This run uses the IHP SG13G2 PDK with a modified .lib file. The gates' delay, capacitance and power values were changed, so the results differ from those of the original IHP SG13G2. The other PDK files (.lef, .gds, wire RC) are unchanged.

**config.mk**
```make
export PLATFORM = ihp-sg13g2
export DESIGN_NAME = alu_iter_exec
export DESIGN_NICKNAME = d
export VERILOG_FILES = /design/src/rtl/alu_iter_exec_pkg.sv /design/src/rtl/alu_shift_step.sv /design/src/rtl/alu_iter_exec.sv
export SDC_FILE = /design/constraint.sdc
export NUM_CORES = 1
export LEC_CHECK = 0
export ABC_AREA = 1
export BUFFER_PORTS_ARGS = -buffer_cell sg13g2_buf_2
export CORE_MARGIN = 25
export CORE_UTILIZATION = 40
export DETAILED_ROUTE_END_ITERATION = 12
export GPL_TIMING_DRIVEN = 0
export LIB_FILES = /design/modified/sg13g2_stdcell_typ_1p20V_25C.lib
export SETUP_SLACK_MARGIN = 0.3
export SLEW_MARGIN = 20
export SYNTH_ARGS = -nofsm -noshare
export SYNTH_HDL_FRONTEND = slang
export SYNTH_SLANG_ARGS = --single-unit
```
**constraint.sdc**
```tcl
create_clock -name clk -period 2.38 [get_ports clk]
set_input_delay 0.357 -clock clk [delete_from_list [all_inputs] [get_ports clk]]
set_output_delay 0.357 -clock clk [all_outputs]
set_load 0.05 [all_outputs]
```
**src/rtl/alu_iter_exec_pkg.sv**
```systemverilog
// Shared definitions for the iterative execute-stage ALU and its decoder.
// Holds the op_to_alu encodings, FSM state encodings and datapath defaults.
// The decoder imports the same package, so these encodings have one source.
package alu_iter_exec_pkg;

  localparam int unsigned DEFAULT_WIDTH   = 16;
  localparam int unsigned DEFAULT_SHAMT_W = 4;

  // op_to_alu encodings. Codes 0xx are the iterative rotates/shifts:
  // bit 1 selects right vs left, bit 0 selects zero-fill vs rotate.
  localparam logic [2:0] OP_ROL = 3'b000;
  localparam logic [2:0] OP_SLL = 3'b001;
  localparam logic [2:0] OP_ROR = 3'b010;
  localparam logic [2:0] OP_SRL = 3'b011;
  localparam logic [2:0] OP_ADD = 3'b100;
  localparam logic [2:0] OP_OR  = 3'b101;
  localparam logic [2:0] OP_XOR = 3'b110;
  localparam logic [2:0] OP_AND = 3'b111;

  // FSM state encodings
  localparam logic [1:0] ST_IDLE  = 2'd0;
  localparam logic [1:0] ST_SHIFT = 2'd1;
  localparam logic [1:0] ST_DONE  = 2'd2;

  function automatic logic is_shift_op(input logic [2:0] op);
    return ~op[2];
  endfunction

endpackage

```
**src/rtl/alu_shift_step.sv**
```systemverilog
// Single-bit rotate/shift step, purely combinational.
// Ports:
//   op_i  step kind, matches op_to_alu[1:0]: 00 ROL, 01 SLL, 10 ROR, 11 SRL
//   x_i   value before the step
//   y_o   value after one bit of rotate/shift
module alu_shift_step #(
  parameter int unsigned WIDTH = 16
) (
  input  logic [1:0]       op_i,
  input  logic [WIDTH-1:0] x_i,
  output logic [WIDTH-1:0] y_o
);

  logic fill;

  always_comb begin
    y_o  = x_i;
    fill = 1'b0;
    if (op_i[1]) begin
      // Right: the bit entering the MSB is the old LSB for rotate, 0 for shift
      fill = op_i[0] ? 1'b0 : x_i[0];
      y_o  = {fill, x_i[WIDTH-1:1]};
    end else begin
      fill = op_i[0] ? 1'b0 : x_i[WIDTH-1];
      y_o  = {x_i[WIDTH-2:0], fill};
    end
  end

endmodule

```
**src/rtl/alu_iter_exec.sv**
```systemverilog
// Execute-stage ALU. Add and logic ops finish in one cycle; rotates/shifts
// run one bit per cycle through alu_shift_step.
// Ports:
//   clk, rst              clock, synchronous active-high reset
//   in_valid / in_ready   input handshake; in_ready only while idle
//   A, B, invA, invB      operands and per-operand inversion
//   sign                  1: signed overflow rule, 0: unsigned (Ofl = Cout)
//   op_to_alu, cin        operation select and adder carry-in
//   passA, passB          bypass operand to result (passB wins)
//   out_valid / out_ready output handshake; result held until accepted
//   Out, Ofl, Cout, Zero  registered result and flags
module alu_iter_exec
  import alu_iter_exec_pkg::*;
#(
  parameter int unsigned WIDTH   = DEFAULT_WIDTH,
  parameter int unsigned SHAMT_W = DEFAULT_SHAMT_W  // must equal clog2(WIDTH)
) (
  input  logic             clk,
  input  logic             rst,
  input  logic             in_valid,
  output logic             in_ready,
  input  logic [WIDTH-1:0] A,
  input  logic [WIDTH-1:0] B,
  input  logic             invA,
  input  logic             invB,
  input  logic             sign,
  input  logic [2:0]       op_to_alu,
  input  logic             cin,
  input  logic             passA,
  input  logic             passB,
  output logic             out_valid,
  input  logic             out_ready,
  output logic [WIDTH-1:0] Out,
  output logic             Ofl,
  output logic             Cout,
  output logic             Zero
);

  logic [1:0]         state_q, state_d;
  logic [WIDTH-1:0]   out_q, out_d;
  logic               ofl_q, ofl_d;
  logic               cout_q, cout_d;
  logic               zero_q, zero_d;
  logic [SHAMT_W-1:0] cnt_q, cnt_d;
  logic [1:0]         sop_q, sop_d;

  logic [WIDTH-1:0]   a_eff, b_eff;
  logic [SHAMT_W-1:0] shamt;
  logic [WIDTH:0]     sum;
  logic               add_ofl;
  logic [WIDTH-1:0]   step_y;
  logic [WIDTH-1:0]   res;

  assign a_eff = invA ? ~A : A;
  assign b_eff = invB ? ~B : B;
  assign shamt = b_eff[SHAMT_W-1:0];

  assign sum = {1'b0, a_eff} + {1'b0, b_eff} + {{WIDTH{1'b0}}, cin};

  // Signed overflow: same-sign operands producing a result of the other sign
  assign add_ofl = sign ? ((a_eff[WIDTH-1] == b_eff[WIDTH-1]) &&
                           (sum[WIDTH-1] != a_eff[WIDTH-1]))
                        : sum[WIDTH];

  // Out doubles as the shift working register while in SHIFT
  alu_shift_step #(
    .WIDTH(WIDTH)
  ) u_shift_step (
    .op_i(sop_q),
    .x_i (out_q),
    .y_o (step_y)
  );

  always_comb begin
    state_d = state_q;
    out_d   = out_q;
    ofl_d   = ofl_q;
    cout_d  = cout_q;
    zero_d  = zero_q;
    cnt_d   = cnt_q;
    sop_d   = sop_q;
    res     = '0;

    case (state_q)
      ST_IDLE: begin
        if (in_valid) begin
          ofl_d   = 1'b0;
          cout_d  = 1'b0;
          state_d = ST_DONE;
          if (passB) begin
            res = b_eff;
          end else if (passA) begin
            res = a_eff;
          end else begin
            case (op_to_alu)
              OP_ADD: begin
                res    = sum[WIDTH-1:0];
                cout_d = sum[WIDTH];
                ofl_d  = add_ofl;
              end
              OP_OR:  res = a_eff | b_eff;
              OP_XOR: res = a_eff ^ b_eff;
              OP_AND: res = a_eff & b_eff;
              OP_ROL, OP_SLL, OP_ROR, OP_SRL: begin
                res   = a_eff;
                sop_d = op_to_alu[1:0];
                cnt_d = shamt;
                if (is_shift_op(op_to_alu) && (shamt != '0)) begin
                  state_d = ST_SHIFT;
                end
              end
              default: res = a_eff;
            endcase
          end
          out_d  = res;
          zero_d = (res == '0);
        end
      end

      ST_SHIFT: begin
        out_d  = step_y;
        zero_d = (step_y == '0);
        cnt_d  = cnt_q - SHAMT_W'(1);
        if (cnt_q == SHAMT_W'(1)) begin
          state_d = ST_DONE;
        end
      end

      ST_DONE: begin
        if (out_ready) begin
          state_d = ST_IDLE;
        end
      end

      default: state_d = ST_IDLE;
    endcase
  end

  always_ff @(posedge clk) begin
    if (rst) begin
      state_q <= ST_IDLE;
      out_q   <= '0;
      ofl_q   <= 1'b0;
      cout_q  <= 1'b0;
      zero_q  <= 1'b0;
      cnt_q   <= '0;
      sop_q   <= '0;
    end else begin
      state_q <= state_d;
      out_q   <= out_d;
      ofl_q   <= ofl_d;
      cout_q  <= cout_d;
      zero_q  <= zero_d;
      cnt_q   <= cnt_d;
      sop_q   <= sop_d;
    end
  end

  assign in_ready  = (state_q == ST_IDLE);
  assign out_valid = (state_q == ST_DONE);
  assign Out       = out_q;
  assign Ofl       = ofl_q;
  assign Cout      = cout_q;
  assign Zero      = zero_q;

endmodule
```
**ihp-sg13g2_excerpts/config.mk**
```make
# From ihp-sg13g2/config.mk (excerpt)
# A value set with ?= is a default, which the design's own settings replace.
export DONT_USE_CELLS += \
sg13g2_lgcp_1 \
sg13g2_sighold \
sg13g2_slgcp_1 \
sg13g2_dfrbp_2
export IO_PLACER_V ?= Metal2
export IO_PLACER_H ?= Metal3
export MIN_ROUTING_LAYER    ?= Metal2
export MAX_ROUTING_LAYER    ?= Metal5
```
**ihp-sg13g2_excerpts/tech.lef**
```lef
# From ihp-sg13g2/lef/sg13g2_tech.lef (excerpt)
LAYER Metal1
  TYPE ROUTING ;
  DIRECTION HORIZONTAL ;
  PITCH 0.42 ;
  WIDTH 0.16 ;
END Metal1
LAYER Metal2
  TYPE ROUTING ;
  DIRECTION VERTICAL ;
  PITCH 0.48 ;
  WIDTH 0.20 ;
END Metal2
LAYER Metal3
  TYPE ROUTING ;
  DIRECTION HORIZONTAL ;
  PITCH 0.42 ;
  WIDTH 0.20 ;
END Metal3
LAYER Metal4
  TYPE ROUTING ;
  DIRECTION VERTICAL ;
  PITCH 0.48 ;
  WIDTH 0.20 ;
END Metal4
LAYER Metal5
  TYPE ROUTING ;
  DIRECTION HORIZONTAL ;
  PITCH 0.42 ;
  WIDTH 0.20 ;
END Metal5
# From ihp-sg13g2/lef/sg13g2_stdcell.lef (excerpt)
SITE CoreSite
  CLASS CORE ;
  SIZE 0.48 BY 3.78 ;
END CoreSite
```
**ihp-sg13g2_excerpts/setRC.tcl**
```tcl
# From ihp-sg13g2/setRC.tcl (excerpt)
# kohm/um and pF/um, for estimates until the routed wires are extracted.
set_layer_rc -layer Metal2 -resistance 2.53519E-03 -capacitance 1.69121E-04
set_layer_rc -layer Metal3 -resistance 1.54329E-03 -capacitance 1.82832E-04
set_layer_rc -layer Metal4 -resistance 6.31424E-04 -capacitance 1.66454E-04
set_layer_rc -layer Metal5 -resistance 6.84051E-04 -capacitance 8.57431E-05
set_wire_rc -signal -resistance 2.07259E-03 -capacitance 1.73072E-04
set_wire_rc -clock -resistance 2.48603E-03 -capacitance 1.44812E-04
```
**ihp-sg13g2_excerpts/modified/cells.lib**
```liberty
/* modified .lib (not the original values) */
/* An excerpt, not the whole library; the values are the modified ones that the flow read. Cells:
   for some kinds of gate, the type with the most total area after synthesis of run 1. It also
   covers part of the worst setup path after layout of run 1. Some of that path's arcs have their
   delay table, with only the index points near the path's slews and loads. Of an arc's conditions,
   only those that set its delay on the path are kept. The other tables are samples, cut to their
   first index points. Everything else is left out. */
/* /design/modified/sg13g2_stdcell_typ_1p20V_25C.lib (modified) */
library (sg13g2_stdcell_typ_1p20V_25C) {
  delay_model : table_lookup;
  capacitive_load_unit (1,pf);
  leakage_power_unit : "1pW";
  time_unit : "1ns";
  voltage_unit : "1V";
  nom_voltage : 1.2;
  power_lut_template (POWER_7x7ds1) {
    variable_1 : input_transition_time;
    variable_2 : total_output_net_capacitance;
  }
  lu_table_template (TIMING_DELAY_7x7ds1) {
    variable_1 : input_net_transition;
    variable_2 : total_output_net_capacitance;
  }
  power_lut_template (passive_POWER_7x1ds1) {
    variable_1 : input_transition_time;
  }
  cell (sg13g2_a21oi_1) {
    area : 9.072;
    cell_leakage_power : 148.82;
    pin (Y) {
      direction : "output";
      function : "!((A1*A2)+B1)";
      max_capacitance : 0.3;
      timing () {
        related_pin : "A1";
        timing_sense : negative_unate;
        timing_type : combinational;
        cell_fall (TIMING_DELAY_7x7ds1) {
          index_1 ("0.0186, 0.0966, 0.174");
          index_2 ("0.001, 0.0234, 0.039");
          values ( \
            "0.0367231, 0.124878, 0.184422", \
            "0.0638283, 0.163947, 0.224029", \
            "0.0807857, 0.198309, 0.261734" \
          );
        }
      }
      internal_power () {
        related_pin : "B1";
        rise_power (POWER_7x7ds1) {
          index_1 ("0.0186, 0.0966");
          index_2 ("0.001, 0.0234");
          values ( \
            "0.00156539, 0.00187772", \
            "0.0015239, 0.00170401" \
          );
        }
      }
    }
    pin (A1) {
      direction : "input";
      capacitance : 0.00289336;
    }
    pin (A2) {
      direction : "input";
      capacitance : 0.00292751;
    }
    pin (B1) {
      direction : "input";
      capacitance : 0.00276316;
    }
  }
  cell (sg13g2_a21oi_2) {
    area : 14.5152;
    pin (Y) {
      direction : "output";
      function : "!((A1*A2)+B1)";
      max_capacitance : 0.6;
      timing () {
        related_pin : "A1";
        timing_sense : negative_unate;
        timing_type : combinational;
        cell_rise (TIMING_DELAY_7x7ds1) {
          index_1 ("0.0186, 0.0966");
          index_2 ("0.001, 0.0468");
          values ( \
            "0.039701, 0.166024", \
            "0.062587, 0.19613" \
          );
        }
      }
    }
    pin (A1) {
      direction : "input";
      capacitance : 0.00558052;
    }
    pin (A2) {
      direction : "input";
      capacitance : 0.00583707;
    }
    pin (B1) {
      direction : "input";
      capacitance : 0.00541451;
    }
  }
  cell (sg13g2_a22oi_1) {
    area : 10.8486;
    pin (Y) {
      direction : "output";
      function : "!((A1*A2)+(B1*B2))";
      max_capacitance : 0.3;
      timing () {
        related_pin : "B2";
        timing_sense : negative_unate;
        timing_type : combinational;
        when : "(A1 * !A2)";
        cell_fall (TIMING_DELAY_7x7ds1) {
          index_1 ("0.0186, 0.0966");
          index_2 ("0.001, 0.0234, 0.039");
          values ( \
            "0.0321805, 0.119512, 0.179059", \
            "0.0556608, 0.15849, 0.21868" \
          );
        }
      }
    }
    pin (A1) {
      direction : "input";
      capacitance : 0.00297947;
    }
    pin (A2) {
      direction : "input";
      capacitance : 0.00297186;
    }
    pin (B1) {
      direction : "input";
      capacitance : 0.00291636;
    }
    pin (B2) {
      direction : "input";
      capacitance : 0.00289477;
    }
  }
  cell (sg13g2_and2_1) {
    area : 9.072;
    cell_leakage_power : 165.132;
    pin (X) {
      direction : "output";
      function : "(A*B)";
      max_capacitance : 0.3;
      timing () {
        related_pin : "A";
        timing_sense : positive_unate;
        timing_type : combinational;
        cell_rise (TIMING_DELAY_7x7ds1) {
          index_1 ("0.0186, 0.0966, 0.174");
          index_2 ("0.001, 0.0234, 0.039");
          values ( \
            "0.0954684, 0.194518, 0.25745", \
            "0.141822, 0.242273, 0.305096", \
            "0.17224, 0.273881, 0.337029" \
          );
        }
      }
    }
    pin (A) {
      direction : "input";
      capacitance : 0.00175437;
    }
    pin (B) {
      direction : "input";
      capacitance : 0.00174992;
    }
  }
  cell (sg13g2_buf_1) {
    area : 7.2576;
    cell_leakage_power : 82.7377;
    pin (X) {
      direction : "output";
      function : "A";
      max_capacitance : 0.3;
    }
    pin (A) {
      direction : "input";
      capacitance : 0.00192388;
    }
  }
  cell (sg13g2_buf_2) {
    area : 9.072;
    pin (X) {
      direction : "output";
      function : "A";
      max_capacitance : 0.6;
      timing () {
        related_pin : "A";
        timing_sense : positive_unate;
        timing_type : combinational;
        cell_rise (TIMING_DELAY_7x7ds1) {
          index_1 ("0.0186, 0.0966, 0.174");
          index_2 ("0.001, 0.0468");
          values ( \
            "0.056629, 0.127464", \
            "0.0944435, 0.16637", \
            "0.11891, 0.192333" \
          );
        }
        cell_fall (TIMING_DELAY_7x7ds1) {
          index_1 ("0.0186, 0.0966");
          index_2 ("0.001, 0.0468");
          values ( \
            "0.0616582, 0.123794", \
            "0.098302, 0.16175" \
          );
        }
      }
    }
    pin (A) {
      direction : "input";
      capacitance : 0.00222637;
    }
  }
  cell (sg13g2_dfrbpq_1) {
    area : 48.9888;
    cell_leakage_power : 459.464;
    pin (Q) {
      direction : "output";
      function : "IQ";
      max_capacitance : 0.3;
      timing () {
        related_pin : "CLK";
        timing_sense : non_unate;
        timing_type : rising_edge;
        cell_rise (TIMING_DELAY_7x7ds1) {
          index_1 ("0.0186, 0.0966");
          index_2 ("0.001, 0.0234");
          values ( \
            "0.12036, 0.170598", \
            "0.14929, 0.199971" \
          );
        }
      }
    }
    pin (CLK) {
      direction : "input";
      capacitance : 0.00254811;
      internal_power () {
        rise_power (passive_POWER_7x1ds1) {
          index_1 ("0.0186, 0.0966");
          values ( \
            "0.0109363, 0.0105539" \
          );
        }
      }
    }
    pin (D) {
      direction : "input";
      capacitance : 0.00130605;
    }
    pin (RESET_B) {
      direction : "input";
      capacitance : 0.00467973;
    }
    ff (IQ,IQN) {
      clear : "RESET_B'";
      clocked_on : "CLK";
      next_state : "D";
    }
  }
  cell (sg13g2_inv_1) {
    area : 5.4432;
    cell_leakage_power : 53.5527;
    pin (Y) {
      direction : "output";
      function : "!(A)";
      max_capacitance : 0.3;
      timing () {
        related_pin : "A";
        timing_sense : negative_unate;
        timing_type : combinational;
        cell_fall (TIMING_DELAY_7x7ds1) {
          index_1 ("0.0186, 0.0966, 0.174, 0.3294, 0.6408");
          index_2 ("0.001, 0.0234, 0.039");
          values ( \
            "0.0182931, 0.0663763, 0.0980794", \
            "0.0365095, 0.108422, 0.143043", \
            "0.0463743, 0.139743, 0.180478", \
            "0.0588507, 0.186613, 0.239161", \
            "0.075961, 0.255845, 0.327045" \
          );
        }
      }
    }
    pin (A) {
      direction : "input";
      capacitance : 0.00192119;
    }
  }
  cell (sg13g2_mux2_1) {
    area : 18.144;
    cell_leakage_power : 192.144;
    pin (X) {
      direction : "output";
      function : "(!S*A0)+(S*A1)";
      max_capacitance : 0.3;
      timing () {
        related_pin : "A0";
        timing_sense : positive_unate;
        timing_type : combinational;
        cell_rise (TIMING_DELAY_7x7ds1) {
          index_1 ("0.0186, 0.0966, 0.174");
          index_2 ("0.001, 0.0234, 0.039");
          values ( \
            "0.111978, 0.212073, 0.27499", \
            "0.162314, 0.262881, 0.325934", \
            "0.196567, 0.2984, 0.361656" \
          );
        }
      }
    }
    pin (A0) {
      direction : "input";
      capacitance : 0.002002;
    }
    pin (A1) {
      direction : "input";
      capacitance : 0.00207692;
    }
    pin (S) {
      direction : "input";
      capacitance : 0.00363622;
    }
  }
  cell (sg13g2_nand2_1) {
    area : 7.2576;
    cell_leakage_power : 49.5598;
    pin (Y) {
      direction : "output";
      function : "!(A*B)";
      max_capacitance : 0.3;
      timing () {
        related_pin : "A";
        timing_sense : negative_unate;
        timing_type : combinational;
        cell_rise (TIMING_DELAY_7x7ds1) {
          index_1 ("0.0186, 0.0966, 0.174");
          index_2 ("0.001, 0.0234, 0.039");
          values ( \
            "0.0283975, 0.108575, 0.16262", \
            "0.054632, 0.161891, 0.217864", \
            "0.0677241, 0.204135, 0.266792" \
          );
        }
      }
    }
    pin (A) {
      direction : "input";
      capacitance : 0.00285707;
    }
    pin (B) {
      direction : "input";
      capacitance : 0.00294834;
    }
  }
  cell (sg13g2_nor2_1) {
    area : 7.2576;
    cell_leakage_power : 90.3866;
    pin (Y) {
      direction : "output";
      function : "!(A+B)";
      max_capacitance : 0.3;
      internal_power () {
        related_pin : "B";
        rise_power (POWER_7x7ds1) {
          index_1 ("0.0186, 0.0966");
          index_2 ("0.001, 0.0234, 0.039");
          values ( \
            "0.00227585, 0.00270153, 0.00270408", \
            "0.00219086, 0.00244346, 0.00247965" \
          );
        }
      }
    }
    pin (A) {
      direction : "input";
      capacitance : 0.00249336;
    }
    pin (B) {
      direction : "input";
      capacitance : 0.00239363;
    }
  }
  cell (sg13g2_nor3_1) {
    area : 9.072;
    pin (Y) {
      direction : "output";
      function : "!(A+B+C)";
      max_capacitance : 0.3;
      timing () {
        related_pin : "C";
        timing_sense : negative_unate;
        timing_type : combinational;
        cell_rise (TIMING_DELAY_7x7ds1) {
          index_1 ("0.0186, 0.0966");
          index_2 ("0.001, 0.0234");
          values ( \
            "0.0698119, 0.324997", \
            "0.101509, 0.362356" \
          );
        }
      }
    }
    pin (A) {
      direction : "input";
      capacitance : 0.002469;
    }
    pin (B) {
      direction : "input";
      capacitance : 0.00247825;
    }
    pin (C) {
      direction : "input";
      capacitance : 0.00237698;
    }
  }
  cell (sg13g2_o21ai_1) {
    area : 9.072;
    cell_leakage_power : 97.5128;
    pin (Y) {
      direction : "output";
      function : "!((A1+A2)*B1)";
      max_capacitance : 0.3;
      timing () {
        related_pin : "A1";
        timing_sense : negative_unate;
        timing_type : combinational;
        cell_rise (TIMING_DELAY_7x7ds1) {
          index_1 ("0.0186, 0.0966, 0.174");
          index_2 ("0.001, 0.0234");
          values ( \
            "0.0855571, 0.286243", \
            "0.122046, 0.327721", \
            "0.145772, 0.363219" \
          );
        }
      }
    }
    pin (A1) {
      direction : "input";
      capacitance : 0.00323669;
    }
    pin (A2) {
      direction : "input";
      capacitance : 0.00320698;
    }
    pin (B1) {
      direction : "input";
      capacitance : 0.00308124;
    }
  }
  cell (sg13g2_or2_1) {
    area : 9.072;
    cell_leakage_power : 93.0649;
    pin (X) {
      direction : "output";
      function : "(A+B)";
      max_capacitance : 0.3;
      timing () {
        related_pin : "A";
        timing_sense : positive_unate;
        timing_type : combinational;
        cell_rise (TIMING_DELAY_7x7ds1) {
          index_1 ("0.0186, 0.0966, 0.174");
          index_2 ("0.001, 0.0234, 0.039");
          values ( \
            "0.0586214, 0.127235, 0.172405", \
            "0.0972716, 0.166429, 0.211655", \
            "0.122197, 0.192259, 0.237441" \
          );
        }
      }
    }
    pin (A) {
      direction : "input";
      capacitance : 0.00222187;
    }
    pin (B) {
      direction : "input";
      capacitance : 0.00206741;
    }
  }
  cell (sg13g2_tiehi) {
    area : 7.2576;
    cell_leakage_power : 54.0015;
    pin (L_HI) {
      direction : "output";
      function : "1";
    }
  }
  cell (sg13g2_xnor2_1) {
    area : 14.5152;
    cell_leakage_power : 194.767;
    pin (Y) {
      direction : "output";
      function : "!(A^B)";
      max_capacitance : 0.3;
      timing () {
        related_pin : "A";
        timing_sense : non_unate;
        timing_type : combinational;
        cell_rise (TIMING_DELAY_7x7ds1) {
          index_1 ("0.0186, 0.0966");
          index_2 ("0.001, 0.0234, 0.039");
          values ( \
            "0.0429729, 0.147268, 0.218314", \
            "0.0647309, 0.172681, 0.244014" \
          );
        }
      }
    }
    pin (A) {
      direction : "input";
      capacitance : 0.00477852;
    }
    pin (B) {
      direction : "input";
      capacitance : 0.00432506;
    }
  }
}
```
Results with the modified .lib:
The excerpt's cells in the synthesized netlist of run 1 --
Cells by type:
- dfrbpq_1 | count 27, total area 1322.7 um^2
- a21oi_1 | count 103, total area 934.4 um^2
- nor2_1 | count 81, total area 587.9 um^2
- inv_1 | count 98, total area 533.4 um^2
- a21oi_2 | count 30, total area 435.5 um^2
- nand2_1 | count 41, total area 297.6 um^2
- xnor2_1 | count 18, total area 261.3 um^2
- o21ai_1 | count 23, total area 208.7 um^2
- a22oi_1 | count 17, total area 184.4 um^2
- buf_1 | count 20, total area 145.2 um^2
- mux2_1 | count 6, total area 108.9 um^2
- nor3_1 | count 9, total area 81.6 um^2
- and2_1 | count 4, total area 36.3 um^2
- buf_2 | count 3, total area 27.2 um^2
- or2_1 | count 2, total area 18.1 um^2
- tiehi | count 1, total area 7.3 um^2
- other types (17) | count 115, total area 1357.2 um^2
- all cells | count 598, total area 6547.5 um^2

Slew, load and delay along the final worst setup path of run 1 --
Extracted parasitics: loads include the wires, and delays are computed at the effective capacitance, not at the whole load.
Launch: path kind input to register, input arrival 0.3570 ns
Arcs:
- buf_2 | timing arc A->X, edges rise->rise, input wire delay 0.0000 ns, input transition 0.0001 ns, output load 0.0209 pF, arc delay 0.0781 ns, output arrival 0.4351 ns
- inv_1 | timing arc A->Y, edges rise->fall, input wire delay 0.0004 ns, input transition 0.0522 ns, output load 0.0107 pF, arc delay 0.0514 ns, output arrival 0.4870 ns
- buf_2 | timing arc A->X, edges fall->fall, input wire delay 0.0000 ns, input transition 0.0407 ns, output load 0.0396 pF, arc delay 0.1244 ns, output arrival 0.6114 ns
- nor3_1 | timing arc C->Y, edges fall->rise, input wire delay 0.0001 ns, input transition 0.0737 ns, output load 0.0218 pF, arc delay 0.3328 ns, output arrival 0.9442 ns
- inv_1 | timing arc A->Y, edges rise->fall, input wire delay 0.0002 ns, input transition 0.3810 ns, output load 0.0361 pF, arc delay 0.2431 ns, output arrival 1.1876 ns
- a21oi_2 | timing arc B1->Y, edges fall->rise, input wire delay 0.0004 ns, input transition 0.1781 ns, output load 0.0034 pF, arc delay 0.0839 ns, output arrival 1.2718 ns
- a21oi_1 | timing arc A1->Y, edges rise->fall, input wire delay 0.0000 ns, input transition 0.0616 ns, output load 0.0031 pF, arc delay 0.0604 ns, output arrival 1.3323 ns
- inv_1 | timing arc A->Y, edges fall->rise, input wire delay 0.0000 ns, input transition 0.0423 ns, output load 0.0042 pF, arc delay 0.0337 ns, output arrival 1.3660 ns
- a22oi_1 | timing arc B2->Y, edges rise->fall, input wire delay 0.0000 ns, input transition 0.0267 ns, output load 0.0086 pF, arc delay 0.0647 ns, output arrival 1.4308 ns
- buf_1 | timing arc A->X, edges fall->fall, input wire delay 0.0002 ns, input transition 0.0872 ns, output load 0.0047 pF, arc delay 0.0918 ns, output arrival 1.5227 ns
- buf_1 | timing arc A->X, edges fall->fall, input wire delay 0.0001 ns, input transition 0.0267 ns, output load 0.0054 pF, arc delay 0.0675 ns, output arrival 1.5902 ns
- buf_1 | timing arc A->X, edges fall->fall, input wire delay 0.0000 ns, input transition 0.0265 ns, output load 0.0052 pF, arc delay 0.0670 ns, output arrival 1.6573 ns
- [... 2 more ...]
- buf_2 | timing arc A->X, edges fall->fall, input wire delay 0.0000 ns, input transition 0.0232 ns, output load 0.0060 pF, arc delay 0.0706 ns, output arrival 1.8573 ns
- buf_2 | timing arc A->X, edges fall->fall, input wire delay 0.0001 ns, input transition 0.0230 ns, output load 0.0050 pF, arc delay 0.0692 ns, output arrival 1.9265 ns
- buf_1 | timing arc A->X, edges fall->fall, input wire delay 0.0001 ns, input transition 0.0216 ns, output load 0.0046 pF, arc delay 0.0635 ns, output arrival 1.9901 ns
- buf_1 | timing arc A->X, edges fall->fall, input wire delay 0.0001 ns, input transition 0.0244 ns, output load 0.0029 pF, arc delay 0.0603 ns, output arrival 2.0505 ns
- buf_1 | timing arc A->X, edges fall->fall, input wire delay 0.0000 ns, input transition 0.0197 ns, output load 0.0051 pF, arc delay 0.0638 ns, output arrival 2.1143 ns
- buf_1 | timing arc A->X, edges fall->fall, input wire delay 0.0000 ns, input transition 0.0255 ns, output load 0.0028 pF, arc delay 0.0606 ns, output arrival 2.1750 ns
- buf_1 | timing arc A->X, edges fall->fall, input wire delay 0.0000 ns, input transition 0.0196 ns, output load 0.0045 pF, arc delay 0.0624 ns, output arrival 2.2374 ns
- buf_1 | timing arc A->X, edges fall->fall, input wire delay 0.0000 ns, input transition 0.0240 ns, output load 0.0024 pF, arc delay 0.0590 ns, output arrival 2.2964 ns
- buf_1 | timing arc A->X, edges fall->fall, input wire delay 0.0000 ns, input transition 0.0183 ns, output load 0.0068 pF, arc delay 0.0676 ns, output arrival 2.3640 ns
- a21oi_2 | timing arc A1->Y, edges fall->rise, input wire delay 0.0000 ns, input transition 0.0306 ns, output load 0.0054 pF, arc delay 0.0554 ns, output arrival 2.4195 ns
- inv_2 | timing arc A->Y, edges rise->fall, input wire delay 0.0000 ns, input transition 0.0593 ns, output load 0.0036 pF, arc delay 0.0277 ns, output arrival 2.4473 ns
- a21oi_1 | timing arc A1->Y, edges fall->rise, input wire delay 0.0000 ns, input transition 0.0173 ns, output load 0.0030 pF, arc delay 0.0544 ns, output arrival 2.5017 ns
End of the path: arrival time 2.5017 ns, required time 2.4727 ns, path slack -0.0290 ns

Results with the modified .lib:
==> implementation parameters, run 1 <==
Parameter                              Value

Drt
  Count of TritonRoute iterations in the first routing pass    5
  Detail Route Antenna Nets    0
  Metal2 Wirelength    8.653 mm
  Vias per Instance    5.754
  Routed wire length    17.58 mm
  Average wire length per cell after detail routing    22.86 um
  Metal4 wire length    1.097 mm
  # DRC    0
  Violation count after the first detailed-route iteration    256
  Metal3 WL post-DR    7.820 mm
  Total number of vias    4425

Placement
  Post-Place Setup Slack    -289.0 ps
  Cell Area, Placed    7441 um2
  Placer Congestion    0.5301
  Total half-perimeter wirelength after legalization and detailed placement    14.05 mm
  Count of input and output buffers    60

Synthesis
  Syn avg cell area    10.95 um2
  Post-synthesis sequential area ratio    20.20%
  Post-synthesis instance area    6548 um2
  Gate count after technology mapping    598
  Number of warning messages in the yosys log    1
  Dominant register cell in the synthesized netlist    sg13g2_dfrbpq_1
  Count of state elements after synthesis    27
  Yosys cell types    33

Die
  Die boundary height    177.9 um
  I/O pins    66
  Number of tap instances    0
  Die ar.    31660 um2
  Starting density of the core    41.27%
  FP Rows    33
  Core Region    15870 um2
  Die outline width    177.9 um

Setup path
  Startpoint types    input pin
  Data arrival time of the critical path    2500 ps
  Slowest stage cell, crit path    sg13g2_nor3_1
  Endpoint kind of the worst setup timing path    flip-flop
  Peak fanout along the critical path    8
  Classification of the worst setup path    in2reg
  Delay contributed by the slowest stage of the critical path    330 ps
  Dominant cell type by count on the critical path    sg13g2_buf_1
  Worst R2R End    Zero$_SDFFE_PP0P_
  Worst Setup SP    op_to_alu[2]
  Length in cells of the worst reg-to-reg path    19
  Required time at the worst-slack endpoint    2470 ps
  Reg-to-reg slack, setup    200 ps
  Start of the worst register-to-register path    state_q[0]$_SDFFE_PP0P_
  Critical Path Sink    Out[4]$_SDFFE_PP0P_

Flow run
  Max_cap viols    0

Power and ir drop
  Sequential group share of total power    46.3%
  Internal cell power    0.0009117 W
  Cell leakage power    476.1 nW
  Design Power    0.001430 W
  Net Sw Frac    36.20%
  Portion of total power attributed to the clock network    11.2%
  Combinational fraction of design power    42.5%
  Areal power density over the cells    177.3 nW/um2
  Power spent charging and discharging nets    0.0005175 W
  Maximum resistive drop on vdd    4.358 mV

Clock network
  Total clock sinks    27
  Root cell of the clock tree    sg13g2_buf_4
  Maximum buffer depth of the clock tree    2
  Later-pin clock latency in the skew report    200 ps
  Clk slew on worst S/H paths    50 ps
  CTS H-Tree Depth    2
  Inserted Clock Buffers    5
  CTS hold repair buffers    0
  Clock tree from TritonCTS    built

GRT
  Global-route usage over all layers    7.366%
  Grt total ovfl    0
  Global-route wire length before repair    27.45 mm
  Antenna violations before repair    0
  Maximum number of pins on one net before global-route repair    9
  Via count of the first global-routing pass    4366

Cells and area
  Area growth from synthesis to layout    23.14%
  Number of nets at the end of the flow    815
  Antenna diode count    0
  Cell area after layout    8063 um2
  Number of filler instances in the final layout    1039
  Share of post-route cells with drive strength above 1    22.63%

Run status
  Violated checks    negative setup slack
  Outcome    complete, but fails checks

Worst hold path
  Worst min-delay path category    reg2reg

Timing
  Total count of hold-check failures in the final report    0
  Worst setup margin    -28.99 ps
  Fraction of the cycle the final worst path needs    101.2%
  Minimum clock period after layout    2409 ps
  Remaining max-slew budget at the tightest pin    84.80%
  Worst Max-Slew Pin Slew    381.0 ps
  Post-route worst hold slack    269.8 ps
  Finish-stage setup viols    1
  Max Clock Freq    415.1 MHz
  Final setup TNS    -28.99 ps
  Setup repair after global routing missed its margin    true
  Number of max-slew violations in the final report    0
  Worst clock skew    9.279 ps
  Max-fanout violation count    0
[layer usage]
layer	GRT usage (%)	vias up	share of wire, %
Metal5	0	-	0.028
Metal3	11.83	200	44
Metal1	-	2280	-
Metal2	18.09	1943	49
Metal4	0.2734	2	6.2
[sequential cells by signal (all words and copies together), names as in the netlist]
signal and cells:
Ofl 1, state_q 2, Cout 1, sop_q 2
cnt_q 4, Zero 1, Out 16
[Yosys cell counts (3+ instances only)]
cell             number  area, um2
sg13g2_a21o_1         4      50.80
sg13g2_a21oi_1      103      934.4
sg13g2_a21oi_2       30      435.5
sg13g2_a221oi_1      13      188.7
sg13g2_a22oi_1       17      184.4
sg13g2_and2_1         4      36.29
sg13g2_buf_1         20      145.2
sg13g2_buf_2          3      27.22
sg13g2_dfrbpq_1      27       1323
sg13g2_inv_1         98      533.4
sg13g2_inv_2          9      65.32
sg13g2_mux2_1         6      108.9
sg13g2_nand2_1       41      297.6
sg13g2_nand2_2       16      174.2
sg13g2_nand2b_1      16      145.2
sg13g2_nand3_1        9      81.65
sg13g2_nor2_1        81      587.9
sg13g2_nor2_2         9      97.98
sg13g2_nor2b_1       11      99.79
sg13g2_nor3_1         9      81.65
sg13g2_o21ai_1       23      208.7
sg13g2_xnor2_1       18      261.3
sg13g2_xor2_1        16      232.2
[power by group through the flow]
stage / clock network [W] / logic, W / registers, W
detailed placement: 0 / 0.000535 / 0.000671
finish: 0.000160 / 0.000608 / 0.000662
CTS: 0.000163 / 0.000573 / 0.000663
global route: 0.000183 / 0.000680 / 0.000664
global placement: 0 / 0.000516 / 0.000671
floorplan: 0 / 0.000351 / 0.000707
[through the flow]
| step | std cells | util [%] |
|---|---|---|
| 4_1_cts | 753 | 49.62 |
| 2_1_floorplan | 624 | - |
| 5_1_grt | 769 | 50.82 |
| 6_report | 769 | 50.82 |
| 3_3_place_gp | 684 | 45.89 |
| 3_5_place_dp | 706 | 46.90 |
[how the worst min path moves through the flow]
stage / from / end / slack, ps / depth (start not counted)
final: Out[2]$_SDFFE_PP0P_ / Out[2]$_SDFFE_PP0P_ / 270 / 2
after floorplan: cnt_q[2]$_SDFFE_PP0P_ / cnt_q[2]$_SDFFE_PP0P_ / 250 / 2
after detailed placement: Out[13]$_SDFFE_PP0P_ / Out[13]$_SDFFE_PP0P_ / 260 / 2
after global placement: Out[2]$_SDFFE_PP0P_ / Out[2]$_SDFFE_PP0P_ / 260 / 2
after global routing: Out[2]$_SDFFE_PP0P_ / Out[2]$_SDFFE_PP0P_ / 290 / 2
after CTS: Out[13]$_SDFFE_PP0P_ / Out[13]$_SDFFE_PP0P_ / 270 / 2
[logic make-up after synthesis]
family	Yosys count	synth area share, %
other	1	0.1108
and+or+nand+nor	204	25.83
buffers and inverters	136	14.08
AOI/OAI and AO/OA	190	30.58
xor gates and xnor gates	34	7.537
DFF	27	20.20
muxes	6	1.663
[cell usage in the layout (no fill, tap or decap), drive strengths merged]
cell type    n
a221oi      13
xor2        16
dfrbpq      27
a21oi      133
nor2b       11
nand4        2
xnor2       18
a21o         4
a22oi       17
nand3b       1
and2         4
nand3        9
nor4         2
inv        109
nand2       57
buf        172
tiehi       27
mux2         6
nor2        90
nand2b      16
o21ai       23
or4          1
or2          2
nor3         9
[critical path, delay by kind of cell]
| kind | cells | cell delay (ps) |
|---|---|---|
| buf+inv | 20 | 1480 |
| simple gates | 1 | 330 |
| compound gates | 5 | 310 |
[layout make-up]
class                      count  area [um2]  area share [%]
tie                           27       196.0           2.430
buffer                        27       301.2           3.735
inverter                     109       629.6           7.808
timing repair buffer         139        1136           14.09
clock buffer                   6       81.65           1.013
multi-input combinational    434        4396           54.52
sequential                    27        1323           16.40
[timing repair]
| item | CTS | global route |
|---|---|---|
| pin swaps | 18 | 21 |
| setup endpoints to repair | 9 | 12 |
| setup buffers | 41 | 16 |
| resized for setup | 12 | 22 |
Power figures use the tool's default switching activity.
==> run 2: changes to the inputs <==
--- a/config.mk
+++ b/config.mk
@@ -8,10 +8,11 @@
 export ABC_AREA = 1
 export BUFFER_PORTS_ARGS = -buffer_cell sg13g2_buf_2
 export CORE_MARGIN = 25
-export CORE_UTILIZATION = 40
+export CORE_UTILIZATION = 55
 export DETAILED_ROUTE_END_ITERATION = 12
 export GPL_TIMING_DRIVEN = 0
 export LIB_FILES = /design/modified/sg13g2_stdcell_typ_1p20V_25C.lib
+export PLACE_DENSITY = 0.77
 export SETUP_SLACK_MARGIN = 0.3
 export SLEW_MARGIN = 20
 export SYNTH_ARGS = -nofsm -noshare
Results with the modified .lib:
==> implementation parameters, run 2 (same netlist as run 1, synthesis figures left out) <==
Parameter                              Value

Die
  Die boundary height    159.1 um (-11%)
  Core Region    11480 um2 (-28%)
  Die ar.    25320 um2 (-20%)
  Starting density of the core    57.03% (+16 points)
  FP Rows    28 (-15%)
  I/O pins    66 (unchanged)
  Number of tap instances    0 (unchanged)
  Die outline width    159.1 um (-11%)

Cells and area
  Number of nets at the end of the flow    797 (-2.2%)
  Share of post-route cells with drive strength above 1    22.77% (+0.14 points)
  Antenna diode count    0 (unchanged)
  Flip-flop count of the largest register, all copies and words added    16 (unchanged)
  Cell area after layout    7953 um2 (-1.4%)
  Non-filler instance count after layout    751 (-2.3%)
  Most frequent cells in the layout    sg13g2_inv_1, sg13g2_a21oi_1, sg13g2_nor2_1
  Core Util, Final    69.26% (+18 points)
  Area growth from synthesis to layout    21.45%

Placement
  # placed instances    706 (unchanged)
  Count of input and output buffers    60 (unchanged)
  Post-Place Setup Slack    -331.9 ps (-42.85 ps)
  Cell Area, Placed    7441 um2 (unchanged)
  Total half-perimeter wirelength after legalization and detailed placement    13.72 mm (-2.3%)
  Placer Congestion    0.5290 (-0.21%)

Drt
  # DRC    0 (unchanged)
  Count of TritonRoute iterations in the first routing pass    5 (unchanged)
  Average wire length per cell after detail routing    23.22 um (+1.6%)
  Total number of vias    4520 (+2.1%)
  Routed wire length    17.44 mm (-0.79%)
  Violation count after the first detailed-route iteration    431 (+68%)
  Detail Route Antenna Nets    0 (unchanged)
  Vias per Instance    6.019 (+4.6%)

GRT
  Maximum number of pins on one net before global-route repair    9 (unchanged)
  Global-route wire length before repair    27.70 mm (+0.89%)
  Antenna violations before repair    0 (unchanged)
  Global-route usage over all layers    9.123% (+1.8 points)
  Grt total ovfl    0 (unchanged)
  Via count of the first global-routing pass    4362 (-0.092%)

Setup path
  Required time at the worst-slack endpoint    2480 ps (about the same)
  CP bufs+invs    3 (-85%)
  Data arrival time of the critical path    2450 ps (-50 ps)
  Peak fanout along the critical path    3 (-5)
  Startpoint types    input pin
  Largest delay share family, worst path    simple AND/OR/NAND/NOR gates
  Slowest stage cell, crit path    sg13g2_xnor2_1
  Endpoint kind of the worst setup timing path    flip-flop
  Classification of the worst setup path    in2reg
  Delay contributed by the slowest stage of the critical path    160 ps (-170 ps)
  Dominant cell type by count on the critical path    sg13g2_a21oi_2

Timing
  Minimum clock period after layout    2355 ps (-53.83 ps)
  Fraction of the cycle the final worst path needs    98.96% (-2.3 points)
  Worst clock skew    7.793 ps (-1.486 ps)
  Setup repair after global routing missed its margin    true
  Remaining max-slew budget at the tightest pin    87.98% (+3.2 points)
  Max Clock Freq    424.6 MHz (+2.3%)
  Worst setup margin    24.84 ps (+53.83 ps)
  Total count of hold-check failures in the final report    0 (unchanged)
  Number of max-slew violations in the final report    0 (unchanged)
  Worst Max-Slew Pin Slew    301.5 ps (-79.58 ps)
  Max-fanout violation count    0 (unchanged)
  Finish-stage setup viols    0 (-1)
  Final setup TNS    0 ps (+28.99 ps)

Power and ir drop
  Areal power density over the cells    178.7 nW/um2 (+0.76%)
  Maximum resistive drop on vdd    3.646 mV (-16%)
  Cell leakage power    235.5 nW (-51%)

Clock network
  CTS H-Tree Depth    2 (unchanged)
  Clk slew on worst S/H paths    50 ps (about the same)
  CTS hold repair buffers    0 (unchanged)
  Root cell of the clock tree    sg13g2_buf_4
  Total clock sinks    27 (unchanged)
  Later-pin clock latency in the skew report    200 ps (about the same)
  Maximum buffer depth of the clock tree    2 (unchanged)
  Inserted Clock Buffers    5 (unchanged)
  Clock tree from TritonCTS    built

Flow run
  Max_cap viols    0 (unchanged)

Run status
  Outcome    complete, no violations

Worst hold path
  Worst min-delay path category    reg2reg
[run 2: cell types whose count changed in the layout (fill, tap and decap cells not counted), moves of 2 or more]
cell	change
sg13g2_nor3_2	+2
sg13g2_nand2_2	-2
sg13g2_nor2_2	-2
sg13g2_buf_2	-3
sg13g2_buf_1	-16
sg13g2_a21oi_1	-2
sg13g2_nand2_1	+2
sg13g2_nor2_1	+2
sg13g2_a21oi_2	+2
sg13g2_nor3_1	-2
[run 2: worst register-to-register path: cells and delay by family (launching register included)]
family / cells / stage delay (ps)
simple gates: 12 / 1130
buf+inv: 3 / 490
compound gates: 4 / 340
flops: 1 / 130
[run 2: worst paths after layout]
kind,depth (start not counted),slack (ps),endpoint,start
min,2,270,Out[13]$_SDFFE_PP0P_,Out[13]$_SDFFE_PP0P_
min reg2reg,2,270,Out[13]$_SDFFE_PP0P_,Out[13]$_SDFFE_PP0P_
max,25,20,Zero$_SDFFE_PP0P_,B[0]
max reg2reg,19,190,Zero$_SDFFE_PP0P_,state_q[0]$_SDFFE_PP0P_
[run 2: repair_timing]
action                                  in CTS  in global routing
pin swaps                                   21                 23
setup buffers                               30                  9
endpoints found under the setup margin      11                  9
resized for setup                           13                 19
[run 2: power breakdown]
group | switching (W) | internal (W)
Clock | 0.0000958 | 0.0000652
Combinational | 0.000406 | 0.000191
Sequential | 0.0000176 | 0.000645
Total | 0.000519 | 0.000901
[run 2: per-layer routing]
metal,part of all wire [%],routed length [um],vias to the layer above,global-route usage (%)
Metal5,0.19,33,-,0
Metal4,9.9,1729,5,0.6821
Metal3,41,7186,283,13.55
Metal2,49,8489,1983,23.45
Metal1,-,-,2249,-
[run 2: area by class of cell]
| type | count | area [um2] |
|---|---|---|
| timing repair buffer | 121 | 1016 |
| sequential | 27 | 1323 |
| inverter | 109 | 627.8 |
| tie | 27 | 196.0 |
| fill | 656 | 3529 |
| clock buffer | 6 | 81.65 |
| multi-input combinational | 434 | 4407 |
| buffer | 27 | 301.2 |
[run 2: through the flow]
stage                     power, W  hold WS, ps
after global routing      0.001516        298.6
after CTS                 0.001391        275.0
after detailed placement  0.001204        263.8
final                     0.001421        270.0
after floorplan           0.001058        245.8
after global placement    0.001179        262.9
==> run 3: changes to the inputs <==
==> constraint.sdc (replaced) <==
create_clock -name clk -period 2.38 [get_ports clk]
set_input_delay 0.476 -clock clk [delete_from_list [all_inputs] [get_ports clk]]
set_output_delay 0.476 -clock clk [all_outputs]
set_load 0.05 [all_outputs]
Results with the modified .lib:
==> implementation parameters, run 3 (same netlist as run 1, synthesis figures left out) <==
Parameter                              Value

Run status
  Outcome    complete, but fails checks
  Violated checks    negative setup slack

Cells and area
  Number of filler instances in the final layout    622 (-5.2%)
  Number of nets at the end of the flow    813 (+2.0%)
  Area growth from synthesis to layout    24.47%
  Flip-flop count of the largest register, all copies and words added    16 (unchanged)
  Most frequent cells in the layout    sg13g2_inv_1, sg13g2_buf_1, sg13g2_a21oi_1
  Antenna diode count    0 (unchanged)
  Core Util, Final    70.99% (+1.7 points)
  Most common cell after layout, fill and taps aside    sg13g2_inv_1
  Share of post-route cells with drive strength above 1    24.12% (+1.4 points)

Timing
  Final setup TNS    -444.0 ps (-444.0 ps)
  Post-route worst hold slack    281.7 ps (+11.75 ps)
  Worst clock skew    8.917 ps (+1.124 ps)
  Worst Max-Slew Pin Slew    316.3 ps (+14.83 ps)
  Finish-stage setup viols    5 (+5)
  Max Clock Freq    397.0 MHz (-6.5%)
  Remaining max-slew budget at the tightest pin    87.39% (-0.59 points)
  Fraction of the cycle the final worst path needs    105.8% (+6.9 points)
  Setup repair after global routing missed its margin    true
  Worst setup margin    -139.2 ps (-164.0 ps)
  Number of max-slew violations in the final report    0 (unchanged)
  Total count of hold-check failures in the final report    0 (unchanged)
  Minimum clock period after layout    2519 ps (+164.0 ps)
  Max-fanout violation count    0 (unchanged)

Die
  I/O pins    66 (unchanged)
  Number of tap instances    0 (unchanged)
  Core Region    11480 um2 (unchanged)
  Die outline width    159.1 um (unchanged)
  Starting density of the core    57.03% (unchanged)
  Die boundary height    159.1 um (unchanged)
  Die ar.    25320 um2 (unchanged)
  FP Rows    28 (unchanged)

Setup path
  Data arrival time of the critical path    2620 ps (+170 ps)
  Startpoint types    input pin
  Endpoint kind of the worst setup timing path    flip-flop
  Dominant cell type by count on the critical path    sg13g2_buf_1
  Slowest stage cell, crit path    sg13g2_xnor2_1
  Peak fanout along the critical path    6 (+3)
  Required time at the worst-slack endpoint    2490 ps (about the same)
  Classification of the worst setup path    in2reg
  Length in cells of the worst reg-to-reg path    19 (unchanged)
  Delay contributed by the slowest stage of the critical path    140 ps (-20 ps)

Power and ir drop
  Maximum resistive drop on vdd    3.707 mV (+1.7%)
  Power spent charging and discharging nets    0.0005333 W (+2.7%)
  Cell leakage power    232.0 nW (-1.5%)
  Design Power    0.001448 W (+1.9%)
  Portion of total power attributed to the clock network    11.3% (about the same)
  Combinational fraction of design power    42.9% (+0.9 points)
  Areal power density over the cells    177.6 nW/um2 (-0.58%)
  Net Sw Frac    36.84% (+0.27 points)
  Sequential group share of total power    45.8% (-0.8 points)
  Internal cell power    0.0009142 W (+1.5%)

Drt
  Routed wire length    17.48 mm (+0.25%)
  # DRC    0 (unchanged)
  Vias per Instance    5.944 (-1.2%)
  Violation count after the first detailed-route iteration    376 (-13%)
  Count of TritonRoute iterations in the first routing pass    4 (-1)
  Detail Route Antenna Nets    0 (unchanged)
  Average wire length per cell after detail routing    22.79 um (-1.8%)
  Total number of vias    4559 (+0.86%)

Clock network
  CTS hold repair buffers    0 (unchanged)
  Inserted Clock Buffers    5 (unchanged)
  Clock tree from TritonCTS    built
  Later-pin clock latency in the skew report    200 ps (about the same)
  Total clock sinks    27 (unchanged)
  Root cell of the clock tree    sg13g2_buf_4
  Maximum buffer depth of the clock tree    2 (unchanged)
  CTS H-Tree Depth    2 (unchanged)
  Clk slew on worst S/H paths    50 ps (about the same)

GRT
  Global-route wire length before repair    27.54 mm (-0.57%)
  Grt total ovfl    0 (unchanged)
  Via count of the first global-routing pass    4308 (-1.2%)
  Global-route usage over all layers    9.096% (-0.027 points)
  Maximum number of pins on one net before global-route repair    9 (unchanged)
  Antenna violations before repair    0 (unchanged)

Worst hold path
  Worst hold path depth    2 (unchanged)
  Worst min-delay path category    reg2reg

Placement
  Total half-perimeter wirelength after legalization and detailed placement    13.56 mm (-1.2%)
  Count of input and output buffers    60 (unchanged)
  Placer Congestion    0.5292 (about the same)

Flow run
  Max_cap viols    0 (unchanged)
-- run 3: changes by cell type in the layout (fill, tap and decap cells not counted), sizes merged --
cell and change:
buf +16
-- run 3: routing by layer --
layer	global-route usage, %	wire, um
Metal3	13.83	7376
Metal5	0	9
Metal2	23.22	8898
Metal4	0.4197	1198
-- run 3: power by group through the flow --
| stage | clock network, W | registers [W] | logic, W |
|---|---|---|---|
| 2_1_floorplan | 0 | 0.000707 | 0.000351 |
| 3_3_place_gp | 0 | 0.000670 | 0.000509 |
| 3_5_place_dp | 0 | 0.000671 | 0.000533 |
| 4_1_cts | 0.000168 | 0.000662 | 0.000577 |
| 5_1_grt | 0.000186 | 0.000665 | 0.000688 |
| 6_report | 0.000163 | 0.000663 | 0.000622 |
-- run 3: area by class of cell --
type	count	area (um2)	share of cell area [%]
plain buffers	27	301.2	3.695
clock buffers	6	81.65	1.002
inverters	109	631.4	7.747
multi-input cells	434	4467	54.81
flip-flops and latches	27	1323	16.23
tie cells	27	196.0	2.404
repair buffers	137	1150	14.11
-- run 3: worst max-delay path: cells and delay by family --
kind            cells  cell delay (ps)
compound gates      7              500
xor+xnor            1              140
buf+inv            19             1170
simple gates        4              350
-- run 3: path summary, 6_finish.rpt --
| check | start | to | slack [ps] |
|---|---|---|---|
| min | Out[2]$_SDFFE_PP0P_ | Out[2]$_SDFFE_PP0P_ | 280 |
| max | invB | Out[4]$_SDFFE_PP0P_ | -140 |
| max reg2reg | state_q[0]$_SDFFE_PP0P_ | Zero$_SDFFE_PP0P_ | 170 |
| min reg2reg | Out[2]$_SDFFE_PP0P_ | Out[2]$_SDFFE_PP0P_ | 280 |
-- run 3: repair_timing --
| action | in CTS | in global routing |
|---|---|---|
| endpoints found under the setup margin | 13 | 13 |
| gates resized for setup | 26 | 23 |
| setup buffers | 42 | 13 |
| pin swaps | 23 | 22 |
-- run 3: metrics by stage --
stage                     setup slack [ps]  instances  area [um2]
after floorplan                      64.64        624        6737
after global placement              -406.6        684        7281
after detailed placement            -434.8        706        7441
after CTS                           -34.92        754        7949
after global routing                -267.2        767        8150
final                               -139.2        767        8150
